**config.mk**
```make
export PLATFORM = ihp-sg13g2
export DESIGN_NAME = reg_write_arbiter
export DESIGN_NICKNAME = d
export VERILOG_FILES = /design/src/rtl/reg_arb_pkg.sv /design/src/rtl/rr_priority_pick.sv /design/src/rtl/reg_write_arbiter.sv
export SDC_FILE = /design/constraint.sdc
export NUM_CORES = 1
export LEC_CHECK = 0
export ABC_CLOCK_PERIOD_IN_PS = 2000
export BUFFER_PORTS_ARGS = -buffer_cell sg13g2_buf_2
export CORE_AREA = 24 24 87 90
export DETAILED_ROUTE_END_ITERATION = 16
export DIE_AREA = 0 0 111 114
export PLACE_DENSITY = 0.52
export SYNTH_ARGS = -nofsm -noshare
export SYNTH_HDL_FRONTEND = slang
export SYNTH_SLANG_ARGS = --single-unit
```
**constraint.sdc**
```tcl
create_clock -name clk -period 2 [get_ports clk]
set_clock_uncertainty 0.15 [all_clocks]
set_input_delay 0.1 -clock clk [delete_from_list [all_inputs] [get_ports clk]]
set_output_delay 0.1 -clock clk [all_outputs]
set_load 0.1 [all_outputs]
```
**src/rtl/reg_arb_pkg.sv**
```systemverilog
// Shared types and constants for the register write arbiter.
// Optional feature macro used by the top level: ARB_STATS_EN.
package reg_arb_pkg;

  typedef enum logic [1:0] {
    IDLE   = 2'd0,
    WRITE  = 2'd1,
    SETTLE = 2'd2,
    ACK    = 2'd3
  } arb_state_e;

  localparam int STAT_W = 8;
  localparam logic [STAT_W-1:0] STAT_MAX = '1;

endpackage

```
**src/rtl/rr_priority_pick.sv**
```systemverilog
// Round-robin priority picker: returns the first set request bit found
// when searching upward from last_grant+1, wrapping around to bit 0.
module rr_priority_pick #(
  parameter int N_REQ = 4,
  parameter int IDX_W = $clog2(N_REQ)
) (
  input  logic [N_REQ-1:0] req,
  input  logic [IDX_W-1:0] last_grant,
  output logic             found,
  output logic [IDX_W-1:0] winner
);

  // Scan every candidate once, starting just after the previous winner
  always_comb begin
    int          idx;
    logic [IDX_W-1:0] idx_b;
    found  = 1'b0;
    winner = '0;
    idx    = 0;
    idx_b  = '0;
    for (int k = 1; k <= N_REQ; k++) begin
      idx   = (int'(last_grant) + k) % N_REQ;
      idx_b = IDX_W'(idx);
      if (!found && req[idx_b]) begin
        found  = 1'b1;
        winner = idx_b;
      end
    end
  end

endmodule

```
**src/rtl/reg_write_arbiter.sv**
```systemverilog
// Shares one enabled D-register among N_REQ requesters. Each grant takes a
// fixed four cycles: capture, write pulse, read-back, acknowledge.
// Optional feature macro: ARB_STATS_EN adds per-requester saturating
// acknowledge counters on port grant_cnt.
module reg_write_arbiter
  import reg_arb_pkg::*;
#(
  parameter int N_REQ = 4,
  parameter int WIDTH = 1
) (
  input  logic                       clk,
  input  logic                       rst,
  input  logic [N_REQ-1:0]           req,
  input  logic [N_REQ*WIDTH-1:0]     req_data,
  output logic [N_REQ-1:0]           ack,
  output logic [WIDTH-1:0]           rd_data,
  output logic [$clog2(N_REQ)-1:0]   grant_id,
  output logic                       busy,
  output logic                       reg_en,
  output logic [WIDTH-1:0]           reg_d,
  input  logic [WIDTH-1:0]           reg_q
`ifdef ARB_STATS_EN
  ,
  output logic [N_REQ*STAT_W-1:0]    grant_cnt
`endif
);

  localparam int IDX_W = $clog2(N_REQ);
  localparam logic [IDX_W-1:0] LAST_RESET = IDX_W'(N_REQ - 1);

  arb_state_e       state_q, state_d;
  logic [IDX_W-1:0] grant_id_q, grant_id_d;
  logic [IDX_W-1:0] last_grant_q, last_grant_d;
  logic [WIDTH-1:0] reg_d_q, reg_d_d;
  logic [WIDTH-1:0] rd_data_q, rd_data_d;

  logic             pick_found;
  logic [IDX_W-1:0] pick_winner;

  rr_priority_pick #(
    .N_REQ(N_REQ),
    .IDX_W(IDX_W)
  ) u_pick (
    .req       (req),
    .last_grant(last_grant_q),
    .found     (pick_found),
    .winner    (pick_winner)
  );

  // State and datapath registers; reset drops any transaction in flight
  always_ff @(posedge clk) begin
    if (rst) begin
      state_q      <= IDLE;
      grant_id_q   <= '0;
      last_grant_q <= LAST_RESET;
      reg_d_q      <= '0;
      rd_data_q    <= '0;
    end else begin
      state_q      <= state_d;
      grant_id_q   <= grant_id_d;
      last_grant_q <= last_grant_d;
      reg_d_q      <= reg_d_d;
      rd_data_q    <= rd_data_d;
    end
  end

  // Next state: request data is only sampled while idle
  always_comb begin
    int base;
    state_d      = state_q;
    grant_id_d   = grant_id_q;
    last_grant_d = last_grant_q;
    reg_d_d      = reg_d_q;
    rd_data_d    = rd_data_q;
    base         = int'(pick_winner) * WIDTH;
    case (state_q)
      IDLE: begin
        if (pick_found) begin
          grant_id_d = pick_winner;
          reg_d_d    = req_data[base +: WIDTH];
          state_d    = WRITE;
        end
      end
      WRITE:  state_d = SETTLE;
      SETTLE: begin
        rd_data_d = reg_q;
        state_d   = ACK;
      end
      ACK: begin
        last_grant_d = grant_id_q;
        state_d      = IDLE;
      end
      default: state_d = IDLE;
    endcase
  end

  // Outputs decoded straight from the registered state
  always_comb begin
    ack    = '0;
    reg_en = (state_q == WRITE);
    busy   = (state_q != IDLE);
    if (state_q == ACK) begin
      ack[grant_id_q] = 1'b1;
    end
  end

  assign grant_id = grant_id_q;
  assign reg_d    = reg_d_q;
  assign rd_data  = rd_data_q;

`ifdef ARB_STATS_EN
  logic [STAT_W-1:0] cnt_q [N_REQ];
  logic [STAT_W-1:0] cnt_d [N_REQ];

  // Acknowledge counters, cleared by reset
  always_ff @(posedge clk) begin
    if (rst) begin
      for (int i = 0; i < N_REQ; i++) cnt_q[i] <= '0;
    end else begin
      for (int i = 0; i < N_REQ; i++) cnt_q[i] <= cnt_d[i];
    end
  end

  // Bump the winner's counter once per acknowledge, holding at the maximum
  always_comb begin
    for (int i = 0; i < N_REQ; i++) cnt_d[i] = cnt_q[i];
    if (state_q == ACK && cnt_q[grant_id_q] != STAT_MAX) begin
      cnt_d[grant_id_q] = cnt_q[grant_id_q] + 1'b1;
    end
  end

  // Flatten the counters onto the packed output port
  always_comb begin
    grant_cnt = '0;
    for (int i = 0; i < N_REQ; i++) grant_cnt[i*STAT_W +: STAT_W] = cnt_q[i];
  end
`endif

endmodule

```
==> results.json, run 1 <==
{
  "vias": 532,
  "worstRegToRegCells": 5,
  "final_cell_mix": "23 x buf_2, 9 x nor2_1, 8 x nand3_1, 8 x dfrbpq_1, 8 x tiehi",
  "io_pins": 21,
  "path_max_fanout": 6,
  "grt_use_total_pct": 2.56,
  "yosys_register_bits": 8,
  "finalNonFillerCells": 98,
  "vias_per_cell": 5.43,
  "core.rowCount": 16,
  "cts.sinks": 8,
  "cts_tree": "built",
  "synth-main-ff-cell": "dfrbpq_1",
  "setup_ws_ns": 0.850,
  "first_iter_violations": 52,
  "die_area_um2": 12700,
  "core_area_um2": 3800,
  "syn-cell-area_um2": 953,
  "seq_area_frac_synth_pct": 41.1,
  "antenna_found_initial": 0,
  "place.port_buffers": 20,
  "fin_nets": 111,
  "ant_nets": 0,
  "min_path_type": "in -> reg",
  "num_antenna_cells": 0,
  "die_x_um": 111,
  "leakagePower_nw": 163,
  "pwr_density_cell_nw_per_um2": 324,
  "ys_types": 21,
  "utilization_pct": 32.3,
  "yosys-top-cells-area": "dfrbpq_1 41%, nand3_1 7.6%, nor2_1 6.9%",
  "start_util_pct": 25.0,
  "drc": 0,
  "cp_data_required_time_ns": 1.89,
  "startpoint_type": "input port",
  "finalCriticalPeriod_ns": 1.15,
  "cts_made_buffers": 3,
  "grt_max_degree": 8,
  "cp.arrival_ns": 1.04,
  "grt_pass1_vias": 538,
  "setup_viol": 0,
  "yosys_warnings": 1,
  "syn_avg_cell_area_um2": 14.2,
  "period_share_pct": 57.5,
  "fmax_ghz": 0.870,
  "finalSetupTns_ns": 0,
  "clk_latency_ns": 0.15,
  "yosysTopAreaCell": "dfrbpq_1",
  "maxSlewHeadroom_pct": 91.1,
  "dpl.hpwl_mm": 1.87,
  "ir_drop_mv": 1.42,
  "synthCells": 67,
  "timing.final.hold_violations": 0,
  "slew_viol_final": 0,
  "pre_cts_slack_ns": 0.903,
  "gr-total-overflow": 0,
  "syn2layout_area_growth_pct": 29.0,
  "layout-drive-gt1-share_pct": 24.5,
  "drv_fanout": 0,
  "dpl.cell_count": 94,
  "cp-end-kind": "flop",
  "h-tree-depth": 1,
  "clockBufferDepth": 2,
  "dr.pass1.iters": 4,
  "dieHeight_um": 114,
  "synth_top_area_share_pct": 41.1,
  "drv_cap": 0,
  "hold_path_depth": 3,
  "grt_first_pass_wirelength_mm": 3.37,
  "status": "finished clean",
  "rsz0062_at_grt": "no",
  "clk_pin_slew_ns": 0.05,
  "cts_root_buf": "buf_2",
  "worstMarginPinSlew_ns": 0.222,
  "finalWirelength_mm": 2.20,
  "worstSetupPathType": "in -> reg",
  "nWellTaps": 0,
  "place.gp.congestion": 0.511,
  "mostFrequentLayoutCell": "buf_2",
  "post_drt_wl_per_cell_um": 22.5,
  "cts_setup_buffers": 0
}
## registers in the layout, indices dropped and copies added (netlist names)
signal and flops:
grant_id 2, state_q 2, last_grant_q 2, reg_d 1, rd_data 1
## Yosys cell counts, drive strengths merged (3+ instances only)
cell,n
dfrbpq,8
nor2b,4
nor3,5
nand3,8
nand2,3
o21ai,3
nor2,9
nand2b,4
a21oi,4
inv,4
## layout make-up
cell class	count	area, um^2
Tie cell	8	58.1
Timing Repair Buffer	21	198
Clock buffer	3	27.2
Inverter	4	21.8
Sequential cell	8	392
Fill cell	270	2570
Multi-Input combinational cell	54	532
## timing repair
action	4_1_cts	5_1_grt
hold endpoints to repair	4	0
hold buffers	1	0
gates resized for setup	0	0
## per-layer routing
metal	part of all wire [%]	track usage, %	routed length (um)	vias to the layer above
Metal2	61	7.44	1350	229
Metal1	-	-	-	295
Metal4	2.5	0	54	0
Metal5	0	0	0	-
Metal3	36	3.35	801	8
## stage by stage
| step | instance area [um^2] | hold WS, ns | total power [mW] |
|---|---|---|---|
| 6_report | 1230 | 0.0557 | 0.398 |
| 5_1_grt | 1230 | 0.0496 | 0.417 |
| 4_1_cts | 1230 | 0.0488 | 0.402 |
| 3_5_place_dp | 1180 | 0.122 | 0.334 |
| 3_3_place_gp | 1180 | 0.125 | 0.334 |
| 2_1_floorplan | 1000 | 0.00272 | 0.307 |
## final timing paths
path,startpoint,endpoint,slack (ns)
setup / recovery,rst,reg_d$_SDFFE_PP0P_,0.85
hold / removal,reg_q,rd_data$_SDFFE_PP0P_,0.06
setup reg to reg,state_q[1]$_SDFFE_PP0P_,reg_d$_SDFFE_PP0P_,0.88
hold reg to reg,reg_d$_SDFFE_PP0P_,reg_d$_SDFFE_PP0P_,0.19
## kinds of logic after synthesis
| logic type | count (synthesis) | synth area share, % |
|---|---|---|
| mux | 2 | 3.81 |
| buf+inv | 4 | 2.29 |
| other cells | 1 | 0.762 |
| simple gates | 42 | 41.1 |
| flops | 8 | 41.1 |
| compound gates | 10 | 10.9 |
## worst max-delay path, stage by stage
cell	delay (ns)
dlygate4sd3_1	0.36
buf_2	0.10
or3_1	0.17
or4_1	0.16
a21o_1	0.11
nand3b_1	0.04
## power by group
group          internal [mW]  total (mW)  switching (mW)
clock                 0.0297      0.0668          0.0369
combinational         0.0308      0.0990          0.0681
sequential             0.225       0.232         0.00742
Note: power is estimated with default switching activity, not from simulation.
==> run 2: changes to the inputs <==
--- a/config.mk
+++ b/config.mk
@@ -5,12 +5,12 @@
 export SDC_FILE = /design/constraint.sdc
 export NUM_CORES = 1
 export LEC_CHECK = 0
-export ABC_CLOCK_PERIOD_IN_PS = 2000
+export ABC_CLOCK_PERIOD_IN_PS = 1000
 export BUFFER_PORTS_ARGS = -buffer_cell sg13g2_buf_2
 export CORE_AREA = 24 24 87 90
 export DETAILED_ROUTE_END_ITERATION = 16
 export DIE_AREA = 0 0 111 114
-export PLACE_DENSITY = 0.52
+export PLACE_DENSITY = 0.54
 export SYNTH_ARGS = -nofsm -noshare
 export SYNTH_HDL_FRONTEND = slang
 export SYNTH_SLANG_ARGS = --single-unit
==> constraint.sdc (replaced) <==
create_clock -name clk -period 1 [get_ports clk]
set_clock_uncertainty 0.15 [all_clocks]
set_input_delay 0.05 -clock clk [delete_from_list [all_inputs] [get_ports clk]]
set_output_delay 0.05 -clock clk [all_outputs]
set_load 0.1 [all_outputs]
==> run 2 against run 1 <==
  * Flip-flop and latch count is the same
  * The flow now finishes with violations (negative setup slack)
  * Via count grew 14%
  * Worst setup slack lost 0.91 ns
==> results.json, run 2 (same netlist as run 1, synthesis figures left out) <==
{
  "status": "complete, but fails checks",
  "violations": "negative setup slack",
  "startpoint": "state_q[1]$_SDFFE_PP0P_",
  "route.metal3.wl_mm": 1.21,
  "io_pins": 21,
  "place.port_buffers": 20,
  "crit_family": "simple AND/OR/NAND/NOR gates",
  "setup_ws_ns": -0.0568,
  "pre_cts_slack_ns": -0.0541,
  "crit_path_top_delay_cell": "dfrbpq_2",
  "pwr_density_cell_nw_per_um2": 531,
  "worstMarginPinSlew_ns": 0.218,
  "rsz0062_at_grt": "yes",
  "ir_drop_mv": 9.01,
  "place.gp.congestion": 0.524,
  "gr-total-overflow": 0,
  "dieHeight_um": 114,
  "die_area_um2": 12700,
  "total_power_mw": 0.849,
  "vias": 607,
  "layout-drive-gt1-share_pct": 37.7,
  "grt_max_degree": 7,
  "post_drt_wl_per_cell_um": 21.0,
  "cts_tree": "built",
  "finalCriticalPeriod_ns": 1.06,
  "nWellTaps": 0,
  "final_cell_mix": "17 x buf_2, 13 x buf_1, 8 x nand3_1, 8 x tiehi, 6 x nor2_1",
  "drv_cap": 0,
  "cp-end-kind": "flop",
  "route.layer.metal2.wl_mm": 1.16,
  "cp_cell_sequence": "or2_2 > or3_1 > or4_1 > a21o_1 > nand3b_1",
  "cts_made_buffers": 3,
  "path_max_fanout": 3,
  "clk_latency_ns": 0.15,
  "drv_fanout": 0,
  "timing.final.hold_violations": 0,
  "finalNonFillerCells": 114,
  "drc": 0,
  "fmax_ghz": 0.946,
  "wl_metal4_um": 23,
  "ant_nets": 0,
  "antenna_found_initial": 0,
  "finalSetupTns_ns": -0.121,
  "start_util_pct": 25.0,
  "cp_data_required_time_ns": 0.89,
  "leakagePower_nw": 148,
  "vias_per_cell": 5.32,
  "crit_buf_inv": 0,
  "core_area_um2": 3800,
  "dpl.cell_count": 106,
  "worstSetupPathType": "reg -> reg",
  "slew_viol_final": 0,
  "maxSlewHeadroom_pct": 91.3,
  "grt_use_total_pct": 2.68,
  "first_iter_violations": 84,
  "h-tree-depth": 1,
  "fin_nets": 127,
  "max_stage_delay_ns": 0.20,
  "dr.pass1.iters": 4,
  "startpoint_type": "flop",
  "core.rowCount": 16,
  "cp.arrival_ns": 0.94,
  "grt_pass1_vias": 637,
  "min_path_type": "in -> reg",
  "seq_area_um2": 401,
  "cts.sinks": 8,
  "multiInputGateArea_um2": 582,
  "finalWirelength_mm": 2.39,
  "clockBufferDepth": 2,
  "regToRegStartpoint": "state_q[1]$_SDFFE_PP0P_",
  "setup_viol": 4,
  "period_share_pct": 106,
  "syn2layout_area_growth_pct": 68.0,
  "dpl.hpwl_mm": 1.92,
  "clk_pin_slew_ns": 0.05,
  "grt_first_pass_wirelength_mm": 3.73,
  "mostFrequentLayoutCell": "buf_2",
  "dr.max_layer_used": "Metal4",
  "min-delay-start": "rst",
  "die_x_um": 111,
  "cts_root_buf": "buf_2",
  "num_antenna_cells": 0,
  "n_fill_cell": 247
}
[run 2: cell types whose count changed in the layout (fill, tap and decap cells not counted), sizes merged]
cell | before | now
buf | 23 | 39
[run 2: timing repair]
action | in CTS | in global routing
setup endpoints to repair | 8 | 10
hold buffers | 1 | 0
setup buffers | 5 | 0
endpoints found under the hold margin | 4 | 0
resized for setup | 4 | 10
pin swaps | 7 | 3
[run 2: routing by layer]
metal,GRT usage [%],vias to the layer above
Metal4,0,0
Metal5,0,-
Metal3,4.66,11
Metal1,-,328
Metal2,6.25,268
[run 2: worst paths after layout]
check                                       to  slack, ns  depth (start not counted)
setup reg to reg            reg_d$_SDFFE_PP0P_      -0.06                          5
hold / removal    last_grant_q[1]$_SDFFE_PP1P_      0.003                          3
setup / recovery            reg_d$_SDFFE_PP0P_      -0.06                          5
hold reg to reg             reg_d$_SDFFE_PP0P_       0.19                          2
[run 2: power breakdown]
part / switching [mW] / internal [mW]
Clock: 0.0676 / 0.0593
Sequential: 0.0126 / 0.454
Combinational: 0.154 / 0.101
[run 2: cell type report]
class	count	share of cell area (%)
Multi-Input combinational cell	54	36.4
Sequential cell	8	25.1
Tie cell	8	3.63
Clock buffer	3	1.70
Timing Repair Buffer	37	31.9
Inverter	4	1.36
[run 2: worst reg2reg max path, stage by stage, from the launching register on]
cell and delay [ns]:
dfrbpq_2 0.20, or2_2 0.13, or3_1 0.15, or4_1 0.16
a21o_1 0.11, nand3b_1 0.04
[run 2: stage by stage]
| stage | utilization (%) | area (um^2) | hold WS (ns) |
|---|---|---|---|
| finish | 42.1 | 1600 | 0.00292 |
| global route | 42.1 | 1600 | 0.0112 |
| CTS | 40.8 | 1550 | 0.000247 |
| detailed placement | 38.2 | 1450 | 0.0627 |
| global placement | 38.2 | 1450 | 0.0679 |
| floorplan | - | 1040 | -0.0473 |
==> run 3: changes to the inputs <==
--- a/config.mk
+++ b/config.mk
@@ -11,6 +11,7 @@
 export DETAILED_ROUTE_END_ITERATION = 16
 export DIE_AREA = 0 0 111 114
 export PLACE_DENSITY = 0.54
+export SKIP_LAST_GASP = 1
 export SYNTH_ARGS = -nofsm -noshare
 export SYNTH_HDL_FRONTEND = slang
 export SYNTH_SLANG_ARGS = --single-unit
==> run 3 against run 2 <==
  * The run still ends with negative setup slack unresolved
  * Highest routed layer unchanged
  * Combinational power about the same
  * Die area unchanged
  * Final area decreased by 0.11%
==> results.json, run 3 (same netlist as run 1, synthesis figures left out) <==
{
  "status": "complete, but fails checks",
  "violations": "negative setup slack",
  "rsz0062_at_grt": "yes",
  "crit_buf_inv": 0,
  "grt_use_total_pct": 2.68,
  "min_path_type": "in -> reg",
  "vias": 607,
  "crit_path_top_delay_cell": "dfrbpq_1",
  "worstMarginPinSlew_ns": 0.218,
  "seq_area_um2": 399,
  "setup_viol": 4,
  "period_share_pct": 106,
  "setup_ws_ns": -0.0646,
  "mostFrequentLayoutCell": "buf_2",
  "finalCriticalPeriod_ns": 1.06,
  "drc": 0,
  "drv_fanout": 0,
  "crit_family": "compound AO/OA/AOI/OAI gates",
  "h-tree-depth": 1,
  "slew_viol_final": 0,
  "die_area_um2": 12700,
  "final_cell_mix": "17 x buf_2, 13 x buf_1, 8 x nand3_1, 8 x tiehi, 6 x nor2_1",
  "timing.final.hold_violations": 0,
  "drv_cap": 0,
  "maxSlewHeadroom_pct": 91.3,
  "post_drt_wl_per_cell_um": 21.0,
  "cts.sinks": 8,
  "max_stage_delay_ns": 0.20,
  "cp-end-kind": "flop",
  "total_power_mw": 0.848,
  "startpoint_type": "flop",
  "metal4_usage_pct": 0,
  "pwr_density_cell_nw_per_um2": 531,
  "clk_pin_slew_ns": 0.05,
  "dieHeight_um": 114,
  "top_usage_layer": "Metal2",
  "clk_latency_ns": 0.15,
  "place.port_buffers": 20,
  "worstSetupPathType": "reg -> reg",
  "gr-usage-metal2_pct": 6.25,
  "finalWirelength_mm": 2.39,
  "die_x_um": 111,
  "whs_ns": 0.00293,
  "core.rowCount": 16,
  "regToRegStartpoint": "last_grant_q[0]$_SDFFE_PP1P_",
  "fin_nets": 127,
  "layout-drive-gt1-share_pct": 36.8,
  "cts_made_buffers": 3,
  "n_fill_cell": 248,
  "clockBufferDepth": 2,
  "cp_cell_sequence": "nor2b_1 > a21o_1 > o21ai_1 > a221oi_1 > nand3b_1",
  "vias_per_cell": 5.32,
  "gr-total-overflow": 0,
  "start_util_pct": 25.0,
  "antenna_found_initial": 0,
  "pre_cts_slack_ns": -0.0541,
  "grt_max_degree": 7,
  "core_area_um2": 3800,
  "ant_nets": 0,
  "dpl.hpwl_mm": 1.92,
  "dpl_cell_area_um2": 1450,
  "nWellTaps": 0,
  "cp_data_required_time_ns": 0.89,
  "first_iter_violations": 84,
  "finalNonFillerCells": 114,
  "cp.arrival_ns": 0.95,
  "place.gp.congestion": 0.524,
  "grt_first_pass_wirelength_mm": 3.73,
  "multiInputGateArea_um2": 582,
  "cts_tree": "built",
  "utilization_pct": 42.0,
  "min-delay-start": "rst",
  "metal3_usage_pct": 4.66,
  "dpl.cell_count": 106,
  "path_max_fanout": 4,
  "dr.pass1.iters": 4,
  "ir_drop_mv": 9.01,
  "grt_pass1_vias": 637,
  "fmax_ghz": 0.939,
  "num_antenna_cells": 0,
  "leakagePower_nw": 148,
  "cts_root_buf": "buf_2",
  "io_pins": 21,
  "syn2layout_area_growth_pct": 67.8,
  "finalSetupTns_ns": -0.129,
  "postLayoutCellArea_um2": 1600,
  "startpoint": "last_grant_q[0]$_SDFFE_PP1P_"
}
## run 3: cell types whose count changed in the layout (fill, tap and decap cells not counted)
cell	delta
dfrbpq_1	+1
dfrbpq_2	-1
## run 3: cell type report
cell class	instances	share of cell area (%)
Clock buffer	3	1.70
Tie cell	8	3.63
Inverter	4	1.36
Multi-Input combinational cell	54	36.4
Sequential cell	8	25.0
Timing Repair Buffer	37	31.9
## run 3: where the power goes
part,internal [mW],switching (mW)
logic,0.101,0.154
registers,0.454,0.0126
clock network,0.0593,0.0676
## run 3: worst paths after layout
kind	end	slack, ns	cells after the start
setup / recovery	reg_d$_SDFFE_PP0P_	-0.06	5
hold / removal	last_grant_q[1]$_SDFFE_PP1P_	0.003	3
setup reg to reg	reg_d$_SDFFE_PP0P_	-0.06	5
hold reg to reg	reg_d$_SDFFE_PP0P_	0.19	2
## run 3: metal layers
layer	routed length, um	share of wire (%)
Metal4	23	0.96
Metal2	1160	49
Metal3	1210	50
Metal5	0	0
## run 3: timing repair
item	CTS	global route
gates resized for setup	3	10
hold endpoints to repair	4	0
hold buffers	1	0
pin swaps	7	3
setup buffers	5	0
setup endpoints to repair	8	10
## run 3: worst register-to-register path, delay by kind of cell, from the launching register on
family,cells,stage delay (ns)
AND/OR/NAND/NOR,2,0.22
flip-flops,1,0.20
AO/OA/AOI/OAI,3,0.37
